`config.mk`:
```
export PLATFORM = ihp-sg13g2
export DESIGN_NAME = execute_divider
export DESIGN_NICKNAME = d
export VERILOG_FILES = /design/src/rtl/execute_divider_pkg.sv /design/src/rtl/execute_divider_step.sv /design/src/rtl/execute_divider.sv
export SDC_FILE = /design/constraint.sdc
export NUM_CORES = 1
export LEC_CHECK = 0
export ABC_AREA = 1
export BUFFER_PORTS_ARGS = -buffer_cell sg13g2_buf_4
export CAP_MARGIN = 25
export CORE_AREA = 20 20 260 310
export CTS_BUF_LIST = sg13g2_buf_4 sg13g2_buf_8 sg13g2_buf_16
export DETAILED_ROUTE_END_ITERATION = 10
export DIE_AREA = 0 0 280 330
export PLACE_DENSITY = 0.53
export SYNTH_ARGS = -nofsm -noshare
export SYNTH_HDL_FRONTEND = slang
export SYNTH_SLANG_ARGS = --single-unit
```
`constraint.sdc`:
```
create_clock -name iCLOCK -period 5.1 [get_ports iCLOCK]
set_clock_uncertainty 0.2 [all_clocks]
set_input_delay 0.255 -clock iCLOCK [delete_from_list [all_inputs] [get_ports iCLOCK]]
set_output_delay 0.255 -clock iCLOCK [all_outputs]
set_load 0.03 [all_outputs]
```
`src/rtl/execute_divider_pkg.sv`:
```
// Shared constants for the execute-stage divider: command encodings,
// controller state encoding and small command-decoding helpers.
package execute_divider_pkg;

    localparam logic [1:0] EXE_DIV_DIV  = 2'h0;
    localparam logic [1:0] EXE_DIV_UDIV = 2'h1;
    localparam logic [1:0] EXE_DIV_MOD  = 2'h2;
    localparam logic [1:0] EXE_DIV_UMOD = 2'h3;

    typedef enum logic [1:0] {
        IDLE = 2'h0,
        CALC = 2'h1,
        FIX  = 2'h2,
        OUT  = 2'h3
    } div_state_t;

    function automatic logic cmd_is_signed(input logic [1:0] cmd);
        return (cmd == EXE_DIV_DIV) || (cmd == EXE_DIV_MOD);
    endfunction

    function automatic logic cmd_is_mod(input logic [1:0] cmd);
        return (cmd == EXE_DIV_MOD) || (cmd == EXE_DIV_UMOD);
    endfunction

endpackage

```
`src/rtl/execute_divider_step.sv`:
```
// One restoring-division step: shift the next dividend bit into the
// partial remainder and subtract the divisor if it fits.
module execute_divider_step #(
    parameter int P_N = 32
) (
    input  logic [P_N-1:0] rem,
    input  logic           dividend_bit,
    input  logic [P_N-1:0] divisor,
    output logic [P_N-1:0] next_rem,
    output logic           quo_bit
);

    logic [P_N:0] partial;
    logic [P_N:0] diff;

    // Trial subtraction; the top bit of the difference is the borrow.
    always_comb begin
        partial  = {rem, dividend_bit};
        diff     = partial - {1'b0, divisor};
        quo_bit  = ~diff[P_N];
        next_rem = quo_bit ? diff[P_N-1:0] : partial[P_N-1:0];
    end

endmodule

```
`src/rtl/execute_divider.sv`:
```
// Multi-cycle signed/unsigned divider for the execute stage. One quotient
// bit per cycle on operand magnitudes, sign fix-up and flags in FIX,
// result held in OUT until the consumer takes it.
module execute_divider
    import execute_divider_pkg::*;
#(
    parameter int P_N = 32
) (
    input  logic           iCLOCK,
    input  logic           iRESET,
    input  logic           iFLUSH,
    input  logic           iREQ_VALID,
    output logic           oREQ_BUSY,
    input  logic [1:0]     iREQ_CMD,
    input  logic [P_N-1:0] iDATA_0,
    input  logic [P_N-1:0] iDATA_1,
    output logic           oOUT_VALID,
    input  logic           iOUT_BUSY,
    output logic [P_N-1:0] oDATA,
    output logic           oSF,
    output logic           oOF,
    output logic           oCF,
    output logic           oPF,
    output logic           oZF
);

    localparam int                CNT_W     = $clog2(P_N) + 1;
    localparam logic [CNT_W-1:0]  LAST_ITER = CNT_W'(P_N - 1);
    localparam logic [P_N-1:0]    MIN_NEG   = {1'b1, {(P_N-1){1'b0}}};

    div_state_t       state;
    div_state_t       state_next;
    logic             accept;

    logic [1:0]       cmd_r;
    logic [P_N-1:0]   divisor_r;
    logic [P_N-1:0]   rem_r;
    logic [P_N-1:0]   quo_r;
    logic [CNT_W-1:0] cnt_r;
    logic             div_zero_r;
    logic             neg_quo_r;
    logic             neg_rem_r;
    logic             min_over_r;

    logic             req_signed;
    logic             req_zero;
    logic [P_N-1:0]   mag_0;
    logic [P_N-1:0]   mag_1;

    logic [P_N-1:0]   step_rem;
    logic             step_q;

    logic [P_N-1:0]   fix_data;
    logic             fix_cf;
    logic             fix_of;

    execute_divider_step #(
        .P_N(P_N)
    ) u_step (
        .rem          (rem_r),
        .dividend_bit (quo_r[P_N-1]),
        .divisor      (divisor_r),
        .next_rem     (step_rem),
        .quo_bit      (step_q)
    );

    // Controller state register.
    always_ff @(posedge iCLOCK or posedge iRESET) begin
        if (iRESET) begin
            state <= IDLE;
        end else begin
            state <= state_next;
        end
    end

    // Next-state logic; flush overrides everything, including accept and OUT completion.
    always_comb begin
        state_next = state;
        if (iFLUSH) begin
            state_next = IDLE;
        end else begin
            case (state)
                IDLE: if (iREQ_VALID) state_next = CALC;
                // A zero divisor spends a single CALC cycle and goes straight to FIX.
                CALC: if (div_zero_r || (cnt_r == LAST_ITER)) state_next = FIX;
                FIX:  state_next = OUT;
                OUT:  if (!iOUT_BUSY) state_next = IDLE;
                default: state_next = IDLE;
            endcase
        end
    end

    // Handshake outputs decoded from the state register.
    always_comb begin
        oREQ_BUSY  = (state != IDLE);
        oOUT_VALID = (state == OUT);
        accept     = iREQ_VALID && (state == IDLE) && !iFLUSH;
    end

    // Request decode: operand magnitudes for the iterative core.
    always_comb begin
        req_signed = cmd_is_signed(iREQ_CMD);
        req_zero   = (iDATA_1 == '0);
        mag_0      = (req_signed && iDATA_0[P_N-1]) ? -iDATA_0 : iDATA_0;
        mag_1      = (req_signed && iDATA_1[P_N-1]) ? -iDATA_1 : iDATA_1;
    end

    // Operand capture on accept, then one restoring step per CALC cycle.
    always_ff @(posedge iCLOCK or posedge iRESET) begin
        if (iRESET) begin
            cmd_r      <= '0;
            divisor_r  <= '0;
            rem_r      <= '0;
            quo_r      <= '0;
            cnt_r      <= '0;
            div_zero_r <= 1'b0;
            neg_quo_r  <= 1'b0;
            neg_rem_r  <= 1'b0;
            min_over_r <= 1'b0;
        end else if (accept) begin
            cmd_r      <= iREQ_CMD;
            divisor_r  <= mag_1;
            rem_r      <= '0;
            cnt_r      <= '0;
            // With a zero divisor no steps run, so the quotient register keeps
            // the raw dividend for the MOD/UMOD result.
            quo_r      <= req_zero ? iDATA_0 : mag_0;
            div_zero_r <= req_zero;
            neg_quo_r  <= req_signed && (iDATA_0[P_N-1] ^ iDATA_1[P_N-1]);
            neg_rem_r  <= req_signed && iDATA_0[P_N-1];
            min_over_r <= req_signed && (iDATA_0 == MIN_NEG) && (iDATA_1 == '1);
        end else if ((state == CALC) && !div_zero_r) begin
            rem_r <= step_rem;
            quo_r <= {quo_r[P_N-2:0], step_q};
            cnt_r <= cnt_r + CNT_W'(1);
        end
    end

    // Sign fix-up and special-case results for the FIX cycle.
    always_comb begin
        fix_data = '0;
        fix_cf   = 1'b0;
        fix_of   = 1'b0;
        if (div_zero_r) begin
            fix_data = cmd_is_mod(cmd_r) ? quo_r : '1;
            fix_cf   = 1'b1;
            fix_of   = 1'b1;
        end else if (cmd_is_mod(cmd_r)) begin
            fix_data = neg_rem_r ? -rem_r : rem_r;
        end else begin
            fix_data = neg_quo_r ? -quo_r : quo_r;
            fix_of   = min_over_r;
        end
    end

    // Result and flag registers, loaded in FIX and held through OUT.
    always_ff @(posedge iCLOCK or posedge iRESET) begin
        if (iRESET) begin
            oDATA <= '0;
            oSF   <= 1'b0;
            oOF   <= 1'b0;
            oCF   <= 1'b0;
            oPF   <= 1'b0;
            oZF   <= 1'b0;
        end else if ((state == FIX) && !iFLUSH) begin
            oDATA <= fix_data;
            oSF   <= fix_data[P_N-1];
            oOF   <= fix_of;
            oCF   <= fix_cf;
            oPF   <= fix_data[0];
            oZF   <= (fix_data == '0);
        end
    end

endmodule

```
==> key figures, run 1 <==
Final layout
  • Post-Route Utilization: 0.362
  • Share of cells above drive strength 1: 0.129
  • ANT cells: 0
  • Fillers: 4527
  • Layout area overhead: 21.8%
  • FF+latch area: 7050 µm²
  • Net count, final: 1959
  • Area of the multi-input gates: 11300 µm²

Power and ir drop
  • Seq pwr share: 0.350
  • Comb power frac: 0.376
  • Sw Share: 0.346
  • Clock share of power: 0.275
  • Worst VDD drop: 3.55 mV
  • Total net switching power: 2.41 mW
  • P_int: 4.54 mW
  • Lkg Pwr: 2890 nW
  • Power Density: 279 nW/µm²

Floorplan
  • Starting density of the core: 0.297
  • Top Ports: 110
  • Die Span Y: 330 µm
  • Tap Count: 0
  • Num rows: 76
  • Die Wd: 280 µm
  • Die area: 92400 µm²
  • Core ar.: 68800 µm²

Timing
  • Slew Viols, Final: 0
  • FMAX: 242 MHz
  • Worst hold slack: 28.6 ps
  • Slew headroom: 0.839
  • Fin. Hold Viols: 0
  • Fin Setup TNS: 0 ps
  • RSZ-0062 raised after global routing: no
  • Setup Viol. Count Final: 0
  • Period utilization: 0.811
  • Slew @ Worst Pin: 403 ps
  • Max-fanout violation count: 1
  • Final min period: 4130 ps

Synthesis
  • Ys Warns: 1
  • Ranking of synthesized cells by area: dfrbpq_1, nand2_1, a21oi_1, o21ai_1, nand3_1
  • Post-Synthesis Cell Area: 20400 µm²
  • Top-count cell post-synth: nand2_1
  • Synth top cells by count: nand2_1, a21oi_1, o21ai_1, inv_1, dfrbpq_1
  • Mapped Cells: 1656
  • Syn Area/Cell: 12.3 µm²
  • Sequential cell area fraction in the yosys report: 0.345
  • Synth unique cells: 37
  • Main synth FF type: dfrbpq_1
  • #FFs+latches synth: 144
  • Top-area cell type share of the netlist area: 0.345
  • Area leader, netlist: dfrbpq_1
  • Syn nets: 1727

Worst setup path
  • Critical Path AT: 4100 ps
  • Crit path capture type: flip-flop
  • Crit Path Category: input port to flip-flop
  • Crit-path slowest cell: dlygate4sd3_1
  • Cell mode on critical path: nor2_2
  • Setup slack, reg-to-reg: 1120 ps
  • Critical Path Source Type: input port
  • Crit-path max FO: 8
  • Slowest Stage Delay on Critical Path: 360 ps
  • Worst EP required: 5060 ps

Clock tree
  • Register clock-pin slew on the reported worst setup and hold paths: 20 ps
  • Post-CTS Setup Bufs: 0
  • Cts bufs inserted: 49
  • Max clock buf depth: 3
  • CTS tree: done
  • CTS hold repair buffers: 40
  • Skew-Pair Late Insertion Delay: 290 ps
  • H-tree depth: 5
  • Clock Tree Root: buf_16
  • Post_cts resized: 0
  • Clock Sinks: 144

Status
  • Outcome: complete, but fails checks
  • Failing checks: max-fanout violations

Placement
  • Dpl hpwl: 37900 µm
  • Global placement routability congestion: 0.493
  • PortBufs: 109

Detailed routing
  • Initial drt markers: 469
  • DRC Markers: 0
  • Drt pass-1 iters: 4
  • Vias per Instance: 5.97
  • Via count: 11400
  • WL final: 46300 µm
  • Routed Antenna Nets: 0
  • Wire length per cell: 24.3 µm

Global routing
  • Gr ovfl total: 0
  • GRT Util Overall: 0.0659
  • First-pass GRT wire length: 72300 µm
  • Largest net degree at the start of global routing: 17
  • Initial antenna violation count: 0
  • Number of global-route vias before repair: 11600

Job
  • Total of max-cap violations: 0

Min path
  • Worst Hold Class: input port to flip-flop
placed cells by master, fill, tap and decap left out, types with 15 or more instances in the layout:
cell and count:
nand3_1 141, o21ai_1 158, a21oi_1 191, dlygate4sd3_1 40, nor2_2 39, buf_4 109, nor2b_1 16, nor2_1 140
buf_16 49, nand3b_1 35, xnor2_1 40, a22oi_1 20, nand2_2 20, nor3_1 19, nand2b_1 38, nand4_1 31
nand2_1 291, xor2_1 15, inv_1 169, buf_1 140, dfrbpq_1 144
state kept, by name, summed over array words and instances (netlist names), 2 cells and up:
| signal | count |
|---|---|
| cnt_r | 6 |
| state | 2 |
| divisor_r | 32 |
| oDATA | 32 |
| quo_r | 32 |
| rem_r | 32 |
through the flow:
| stage | power [mW] | worst slack (ps) | instance area, µm² | cells |
|---|---|---|---|---|
| detailed placement | 5.03 | 1020 | 21900 | 1797 |
| global route | 7.39 | 557 | 24900 | 1902 |
| finish | 6.95 | 965 | 24900 | 1902 |
| CTS | 6.98 | 969 | 24900 | 1902 |
| global placement | 4.99 | 1050 | 21900 | 1797 |
| floorplan | 4.32 | 1770 | 20400 | 1656 |
per-layer routing:
metal / wire [µm] / part of all wire / global-route usage / vias to the layer above
Metal1: - / - / - / 6065
Metal5: 15 / 0.00032 / 0 / -
Metal3: 21700 / 0.47 / 0.112 / 161
Metal4: 877 / 0.019 / 0.000139 / 3
Metal2: 23800 / 0.51 / 0.155 / 5125
power groups by stage:
stage / Sequential, mW / Clock, mW / Combinational (mW)
after floorplan: 2.43 / 0 / 1.88
after global placement: 2.45 / 0 / 2.55
after detailed placement: 2.45 / 0 / 2.58
after CTS: 2.44 / 1.92 / 2.62
after global routing: 2.49 / 1.98 / 2.93
final: 2.43 / 1.91 / 2.61
final cells by class:
class,instances,area share
flip-flops and latches,144,0.283
multi-input cells,1236,0.454
clock buffers,49,0.0893
clock inverters,16,0.00350
inverters,167,0.0383
repair buffers,290,0.131
worst max-delay path: cells and delay by family:
| family | cells | cell delay (ps) |
|---|---|---|
| compound gates | 4 | 260 |
| buf+inv | 5 | 800 |
| simple gates | 28 | 2760 |
path summary, 6_finish.rpt:
check,startpoint,endpoint,cells after the start
worst max-delay path,iDATA_1[1],quo_r[6]$_DFFE_PP0P_,37
worst min-delay path,iDATA_0[29],quo_r[29]$_DFFE_PP0P_,4
worst max register to register,rem_r[0]$_DFFE_PP0P_,rem_r[2]$_DFFE_PP0P_,41
worst min register to register,cnt_r[1]$_DFFE_PP0P_,cnt_r[1]$_DFFE_PP0P_,2
max in group asynchronous,iRESET,oDATA[1]$_DFFE_PP0P_,7
min in group asynchronous,iRESET,state[1]$_DFFE_PP0P_,2
kinds of logic (layout without fill, tap and decap cells):
kind of cell / after synthesis / in the layout / synth area share
xor+xnor: 55 / 55 / 0.0391
flops: 144 / 144 / 0.345
buf+inv: 276 / 522 / 0.102
mux: 13 / 13 / 0.0115
simple gates: 789 / 789 / 0.330
compound gates: 379 / 379 / 0.172
Note: power is estimated with default switching activity, not from simulation.
==> run 2: changes to the inputs <==
- PLACE_DENSITY: 0.53 -> 0.55
- clock period: 5.1 -> 3.8 ns (I/O delays scaled with it)
==> run 2 against run 1 <==
  * Sequential cell count stayed put
  * Highest routed layer is now Metal4
  * Sequential share of layout area decreased by 1.6 points
  * Worst setup slack worse by 980 ps
  * Global-route usage grew 0.11 points
  * The run ends with max-fanout violations, negative setup slack unresolved
  * Final cell count is 7.0% higher
  * Register-to-register slack got worse by 910 ps
==> key figures, run 2 (same netlist as run 1, synthesis figures left out) <==
Clock tree
  • H-tree depth: 5 (unchanged)
  • Clock Sinks: 144 (unchanged)
  • CTS tree: done
  • Cts bufs inserted: 49 (unchanged)
  • Max clock buf depth: 3 (unchanged)
  • Register clock-pin slew on the reported worst setup and hold paths: 20 ps (about the same)
  • Clock Tree Root: buf_16
  • Skew-Pair Late Insertion Delay: 300 ps (about the same)

Status
  • Failing checks: max-fanout violations, negative setup slack
  • Outcome: complete, but fails checks

Worst setup path
  • Crit path capture type: flip-flop
  • Crit-path slowest cell: dlygate4sd3_1
  • Crit Path Category: input port to flip-flop
  • Cell mode on critical path: buf_1
  • Critical Path Source Type: input port
  • Worst Path Buf+Inv: 38 (+33)
  • Slowest Stage Delay on Critical Path: 360 ps (about the same)
  • Worst EP required: 3770 ps (-1290 ps)
  • Kind of cell adding the most delay to the critical path: buffers and inverters
  • Crit Reg-Reg Startpoint: rem_r[0]$_DFFE_PP0P_
  • CP startpoint: iDATA_1[4]
  • Crit-path max FO: 3 (-5)
  • Critical Path AT: 3790 ps (-310 ps)

Power and ir drop
  • Lkg Pwr: 2810 nW (-2.7%)
  • Worst VDD drop: 8.01 mV (+130%)
  • Seq pwr share: 0.339 (-0.011)
  • Comb power frac: 0.394 (+0.018)
  • Power Density: 365 nW/µm² (+31%)
  • P_int: 6.28 mW (+38%)
  • Total net switching power: 3.35 mW (+39%)
  • Clock share of power: 0.267 (-0.008)
  • Sw Share: 0.348 (+0.00191)

Timing
  • Setup Viol. Count Final: 1 (+1)
  • Post-layout worst setup margin: -13.8 ps (-979 ps)
  • FMAX: 262 MHz
  • Worst hold slack: 30.4 ps (+1.76 ps)
  • Slew Viols, Final: 0 (unchanged)
  • Period utilization: 1.00
  • Slew @ Worst Pin: 479 ps (+76.3 ps)
  • Fin Setup TNS: -13.8 ps (-13.8 ps)
  • RSZ-0062 raised after global routing: yes
  • Final min period: 3810 ps
  • Slew headroom: 0.809 (-0.0304)
  • Max-fanout violation count: 1 (unchanged)
  • Fin. Hold Viols: 0 (unchanged)

Global routing
  • Initial antenna violation count: 0 (unchanged)
  • GRT Util Overall: 0.0670 (+0.00110)
  • Number of global-route vias before repair: 11700 (+0.70%)
  • First-pass GRT wire length: 73300 µm (+1.4%)
  • Gr ovfl total: 0 (unchanged)
  • Largest net degree at the start of global routing: 17 (unchanged)

Placement
  • Post-Place Setup Slack: 47.7 ps (-968 ps)
  • Global placement routability congestion: 0.492 (-0.24%)
  • Dpl hpwl: 38400 µm (+1.3%)
  • PortBufs: 109 (unchanged)

Final layout
  • Layout area overhead: 29.2%
  • Fillers: 4464 (-1.4%)
  • Net count, final: 2092 (+6.8%)
  • Most frequent cells in the layout: nand2_1, buf_1, a21oi_1, o21ai_1, inv_1
  • Share of cells above drive strength 1: 0.156 (+0.0269)
  • Commonest non-fill, non-tap cell in the layout: nand2_1
  • Area of the multi-input gates: 11400 µm² (+1.1%)
  • ANT cells: 0 (unchanged)
  • FF+latch area: 7060 µm² (+0.13%)

Min path
  • Worst Hold Class: input port to flip-flop
  • Hold Path Origin: iDATA_0[18]

Floorplan
  • Num rows: 76 (unchanged)
  • Starting density of the core: 0.297 (unchanged)
  • Tap Count: 0 (unchanged)
  • Core ar.: 68800 µm² (unchanged)
  • Die Span Y: 330 µm (unchanged)
  • Top Ports: 110 (unchanged)
  • Die area: 92400 µm² (unchanged)
  • Die Wd: 280 µm (unchanged)

Job
  • Total of max-cap violations: 0 (unchanged)

Detailed routing
  • Vias per Instance: 5.89 (-1.3%)
  • Via count: 12000 (+5.6%)
  • DRC Markers: 0 (unchanged)
  • WL final: 49200 µm (+6.2%)
  • Drt pass-1 iters: 5 (+1)
  • Initial drt markers: 575 (+23%)
  • Metal3 Routed Length: 22500 µm (+3.7%)
  • Metal2 Wirelength: 25300 µm (+6.7%)
  • Wire length per cell: 24.2 µm (-0.75%)
  • DR WL Metal4: 1370 µm (+56%)
  • Routed Antenna Nets: 0 (unchanged)
[run 2: power by group through the flow]
stage / registers [mW] / logic, mW / clock network [mW]
global placement: 3.28 / 3.41 / 0
global route: 3.34 / 4.20 / 2.68
floorplan: 3.26 / 2.53 / 0
detailed placement: 3.29 / 3.45 / 0
finish: 3.27 / 3.80 / 2.57
CTS: 3.28 / 3.52 / 2.60
[run 2: worst paths after layout]
check                                      endpoint  slack [ps]  cells after the start
max                        divisor_r[9]$_DFFE_PP0P_         -10                     45
min                           quo_r[18]$_DFFE_PP0P_          30                      5
max reg2reg                         oZF$_DFFE_PP0P_         210                     32
min reg2reg                         oCF$_DFFE_PP0P_         100                      2
max in group asynchronous  divisor_r[7]$_DFFE_PP0P_        2320                      6
min in group asynchronous           oCF$_DFFE_PP0P_         130                      2
[run 2: routing by layer]
layer,vias up,track usage,share of wire
Metal1,6324,-,-
Metal2,5401,0.158,0.52
Metal3,260,0.114,0.46
Metal4,0,0,0.028
Metal5,-,0,0
[run 2: metrics by stage]
stage	std cells	utilization	area, µm²	total power [mW]
3_5_place_dp	1807	0.320	22000	6.74
4_1_cts	1942	0.370	25500	9.40
2_1_floorplan	1656	-	20400	5.79
5_1_grt	2035	0.384	26400	10.2
6_report	2035	0.384	26400	9.64
3_3_place_gp	1807	0.320	22000	6.68
[run 2: final cells by class]
| type | count | share of cell area |
|---|---|---|
| Multi-Input combinational cell | 1236 | 0.433 |
| Sequential cell | 144 | 0.267 |
| Timing Repair Buffer | 423 | 0.175 |
| Clock buffer | 49 | 0.0841 |
| Inverter | 167 | 0.0376 |
| Clock inverter | 16 | 0.00330 |
[run 2: timing repair]
item,in CTS,in global routing
hold endpoints to repair,65,1
resized for setup,0,73
setup buffers,0,93
setup endpoints to repair,0,71
hold buffers,70,1
[run 2: worst min-delay path, delay by kind of cell]
family / cells / cell delay [ps]
buffers and inverters: 2 / 100
AOI/OAI and AO/OA: 3 / 190
==> run 3: changes to the inputs <==
--- a/config.mk
+++ b/config.mk
@@ -14,4 +14,5 @@
 export DIE_AREA = 0 0 280 330
 export PLACE_DENSITY = 0.55
+export RECOVER_POWER = 25
 export SYNTH_ARGS = -nofsm -noshare
 export SYNTH_HDL_FRONTEND = slang
==> constraint.sdc (replaced) <==
create_clock -name iCLOCK -period 3.8 [get_ports iCLOCK]
set_clock_uncertainty 0.2 [all_clocks]
set_input_delay 0.57 -clock iCLOCK [delete_from_list [all_inputs] [get_ports iCLOCK]]
set_output_delay 0.57 -clock iCLOCK [all_outputs]
set_load 0.03 [all_outputs]
==> run 3 against run 2 <==
  * The run ends with max-fanout violations unresolved
  * Via count fell by 3.5%
  * Non-clock buffer count decreased by 70
  * Critical path depth fell by 9
  * Combinational power fell by 5.8%
  * Count of clock-buffer cells in the layout unchanged
  * Clock power hardly changed
  * Maximum frequency up 5.6%
  * Final area is 3.5% lower
  * Register-to-register slack about the same
  * First-iteration DRC count shrank 7.3%
  * Core utilization down 1.4 points
  * Critical endpoint is now quo_r[10]$_DFFE_PP0P_
==> key figures, run 3 (same netlist as run 1, synthesis figures left out) <==
Detailed routing
  • DRC Markers: 0 (unchanged)
  • Wire length per cell: 24.0 µm (-0.88%)
  • Routed Antenna Nets: 0 (unchanged)
  • Initial drt markers: 533 (-7.3%)
  • Drt pass-1 iters: 4 (-1)
  • Via count: 11600 (-3.5%)
  • WL final: 47100 µm (-4.3%)
  • Vias per Instance: 5.89 (about the same)

Floorplan
  • Core ar.: 68800 µm² (unchanged)
  • Num rows: 76 (unchanged)
  • Starting density of the core: 0.297 (unchanged)
  • Die Wd: 280 µm (unchanged)
  • Top Ports: 110 (unchanged)
  • Tap Count: 0 (unchanged)
  • Die Span Y: 330 µm (unchanged)
  • Die area: 92400 µm² (unchanged)

Placement
  • PortBufs: 109 (unchanged)
  • Dpl hpwl: 38100 µm (-0.62%)
  • Global placement routability congestion: 0.497 (+1.0%)
  • Placed Area: 22600 µm² (+2.5%)

Timing
  • Fin. Hold Viols: 0 (unchanged)
  • Final min period: 3610 ps (-202 ps)
  • FMAX: 277 MHz (+5.6%)
  • RSZ-0062 raised after global routing: yes
  • Slew headroom: 0.764 (-0.0451)
  • Period utilization: 0.950 (-0.0532)
  • Setup Viol. Count Final: 0 (-1)
  • Slew @ Worst Pin: 592 ps (+113 ps)
  • Max-fanout violation count: 1 (unchanged)
  • Slew Viols, Final: 0 (unchanged)

Min path
  • Hold path depth: 2 (-3)
  • Hold Path End: cnt_r[1]$_DFFE_PP0P_
  • Worst Hold Class: flip-flop to flip-flop
  • Hold Path Origin: cnt_r[1]$_DFFE_PP0P_

Clock tree
  • Cts bufs inserted: 49 (unchanged)
  • CTS tree: done
  • Clock Tree Root: buf_16
  • Max clock buf depth: 3 (unchanged)
  • Clock Sinks: 144 (unchanged)
  • Register clock-pin slew on the reported worst setup and hold paths: 20 ps (about the same)
  • H-tree depth: 5 (unchanged)
  • Skew-Pair Late Insertion Delay: 290 ps (about the same)

Worst setup path
  • Crit Reg-Reg Startpoint: rem_r[0]$_DFFE_PP0P_
  • Worst R2R Path Depth: 34 (+6.3%)
  • Slowest Stage Delay on Critical Path: 130 ps (-230 ps)
  • Crit Path Category: input port to flip-flop
  • Critical Path Source Type: input port
  • Worst EP required: 3760 ps (about the same)
  • Setup slack, reg-to-reg: 200 ps (about the same)
  • Crit-path slowest cell: nand3b_1
  • R2r endpoint: oZF$_DFFE_PP0P_
  • Crit path capture type: flip-flop
  • Cell mode on critical path: nor2_2
  • Critical Path AT: 3570 ps (-220 ps)
  • Crit-path max FO: 8 (+5)
  • CP startpoint: iDATA_1[0]

Final layout
  • Net count, final: 2022 (-3.3%)
  • Commonest non-fill, non-tap cell in the layout: nand2_1
  • Fillers: 4534 (+1.6%)
  • Most frequent cells in the layout: nand2_1, buf_1, a21oi_1, inv_1, o21ai_1
  • Post-Route Utilization: 0.370 (-0.0136)
  • ANT cells: 0 (unchanged)
  • Share of cells above drive strength 1: 0.167 (+0.0112)
  • FF+latch area: 7060 µm² (about the same)
  • Layout area overhead: 24.7%
  • Final instance area: 25500 µm² (-3.5%)
  • Area of the multi-input gates: 11600 µm² (+1.2%)

Status
  • Failing checks: max-fanout violations
  • Outcome: complete, but fails checks

Power and ir drop
  • Power Density: 369 nW/µm² (+1.1%)
  • Worst VDD drop: 6.19 mV (-23%)
  • Lkg Pwr: 2850 nW (+1.4%)

Global routing
  • First-pass GRT wire length: 71600 µm (-2.4%)
  • Gr ovfl total: 0 (unchanged)
  • Initial antenna violation count: 0 (unchanged)
  • Number of global-route vias before repair: 11400 (-2.2%)
  • Largest net degree at the start of global routing: 17 (unchanged)
  • GRT Util Overall: 0.0658 (-0.00115)

Job
  • Total of max-cap violations: 0 (unchanged)
run 3: changes by cell type in the layout (fill, tap and decap cells not counted), sizes merged:
cell,delta
dlygate4sd3,-70
run 3: layer usage:
metal	routed length [µm]	track usage
Metal4	1240	0.000417
Metal5	0	0
Metal2	24300	0.156
Metal3	21500	0.111
run 3: stage by stage:
| step | setup TNS [ps] | setup slack, ps | total power [mW] | cells | hold slack (ps) |
|---|---|---|---|---|---|
| finish | 0 | 188 | 9.40 | 1965 | 83.0 |
| CTS | 0 | 114 | 9.30 | 1930 | 82.8 |
| global placement | 0 | 4.53 | 6.67 | 1865 | 76.5 |
| detailed placement | -594 | -46.6 | 6.72 | 1865 | 77.4 |
| global route | -2140 | -109 | 10.0 | 1965 | 104 |
| floorplan | 0 | 158 | 5.79 | 1656 | 64.6 |
run 3: report_power, final:
group	internal, mW	switching (mW)
Sequential	2.88	0.389
Clock	1.88	0.667
Combinational	1.40	2.18
Total	6.16	3.24
run 3: layout make-up:
type / instances / share of cell area
Sequential cell: 144 / 0.277
Timing Repair Buffer: 353 / 0.140
Clock buffer: 49 / 0.0872
Clock inverter: 16 / 0.00342
Multi-Input combinational cell: 1236 / 0.454
Inverter: 167 / 0.0382
run 3: how the worst max path moves through the flow:
stage,end,slack [ps],depth (start not counted)
after CTS,oZF$_DFFE_PP0P_,110,32
after detailed placement,quo_r[26]$_DFFE_PP0P_,-50,36
final,quo_r[10]$_DFFE_PP0P_,190,36
after floorplan,quo_r[9]$_DFFE_PP0P_,160,35
after global routing,quo_r[10]$_DFFE_PP0P_,-110,36
after global placement,min_over_r$_DFFE_PP0P_,5,45
run 3: critical path: cells and delay by family:
family / cells / cell delay (ps)
AND/OR/NAND/NOR: 28 / 2450
buffers and inverters: 4 / 270
AO/OA/AOI/OAI: 4 / 270
run 3: what timing repair did:
action                                  in CTS  in global routing
endpoints found under the setup margin       0                 66
hold buffers                                 0                  0
setup buffers                                0                 36
gates resized for setup                      0                 92
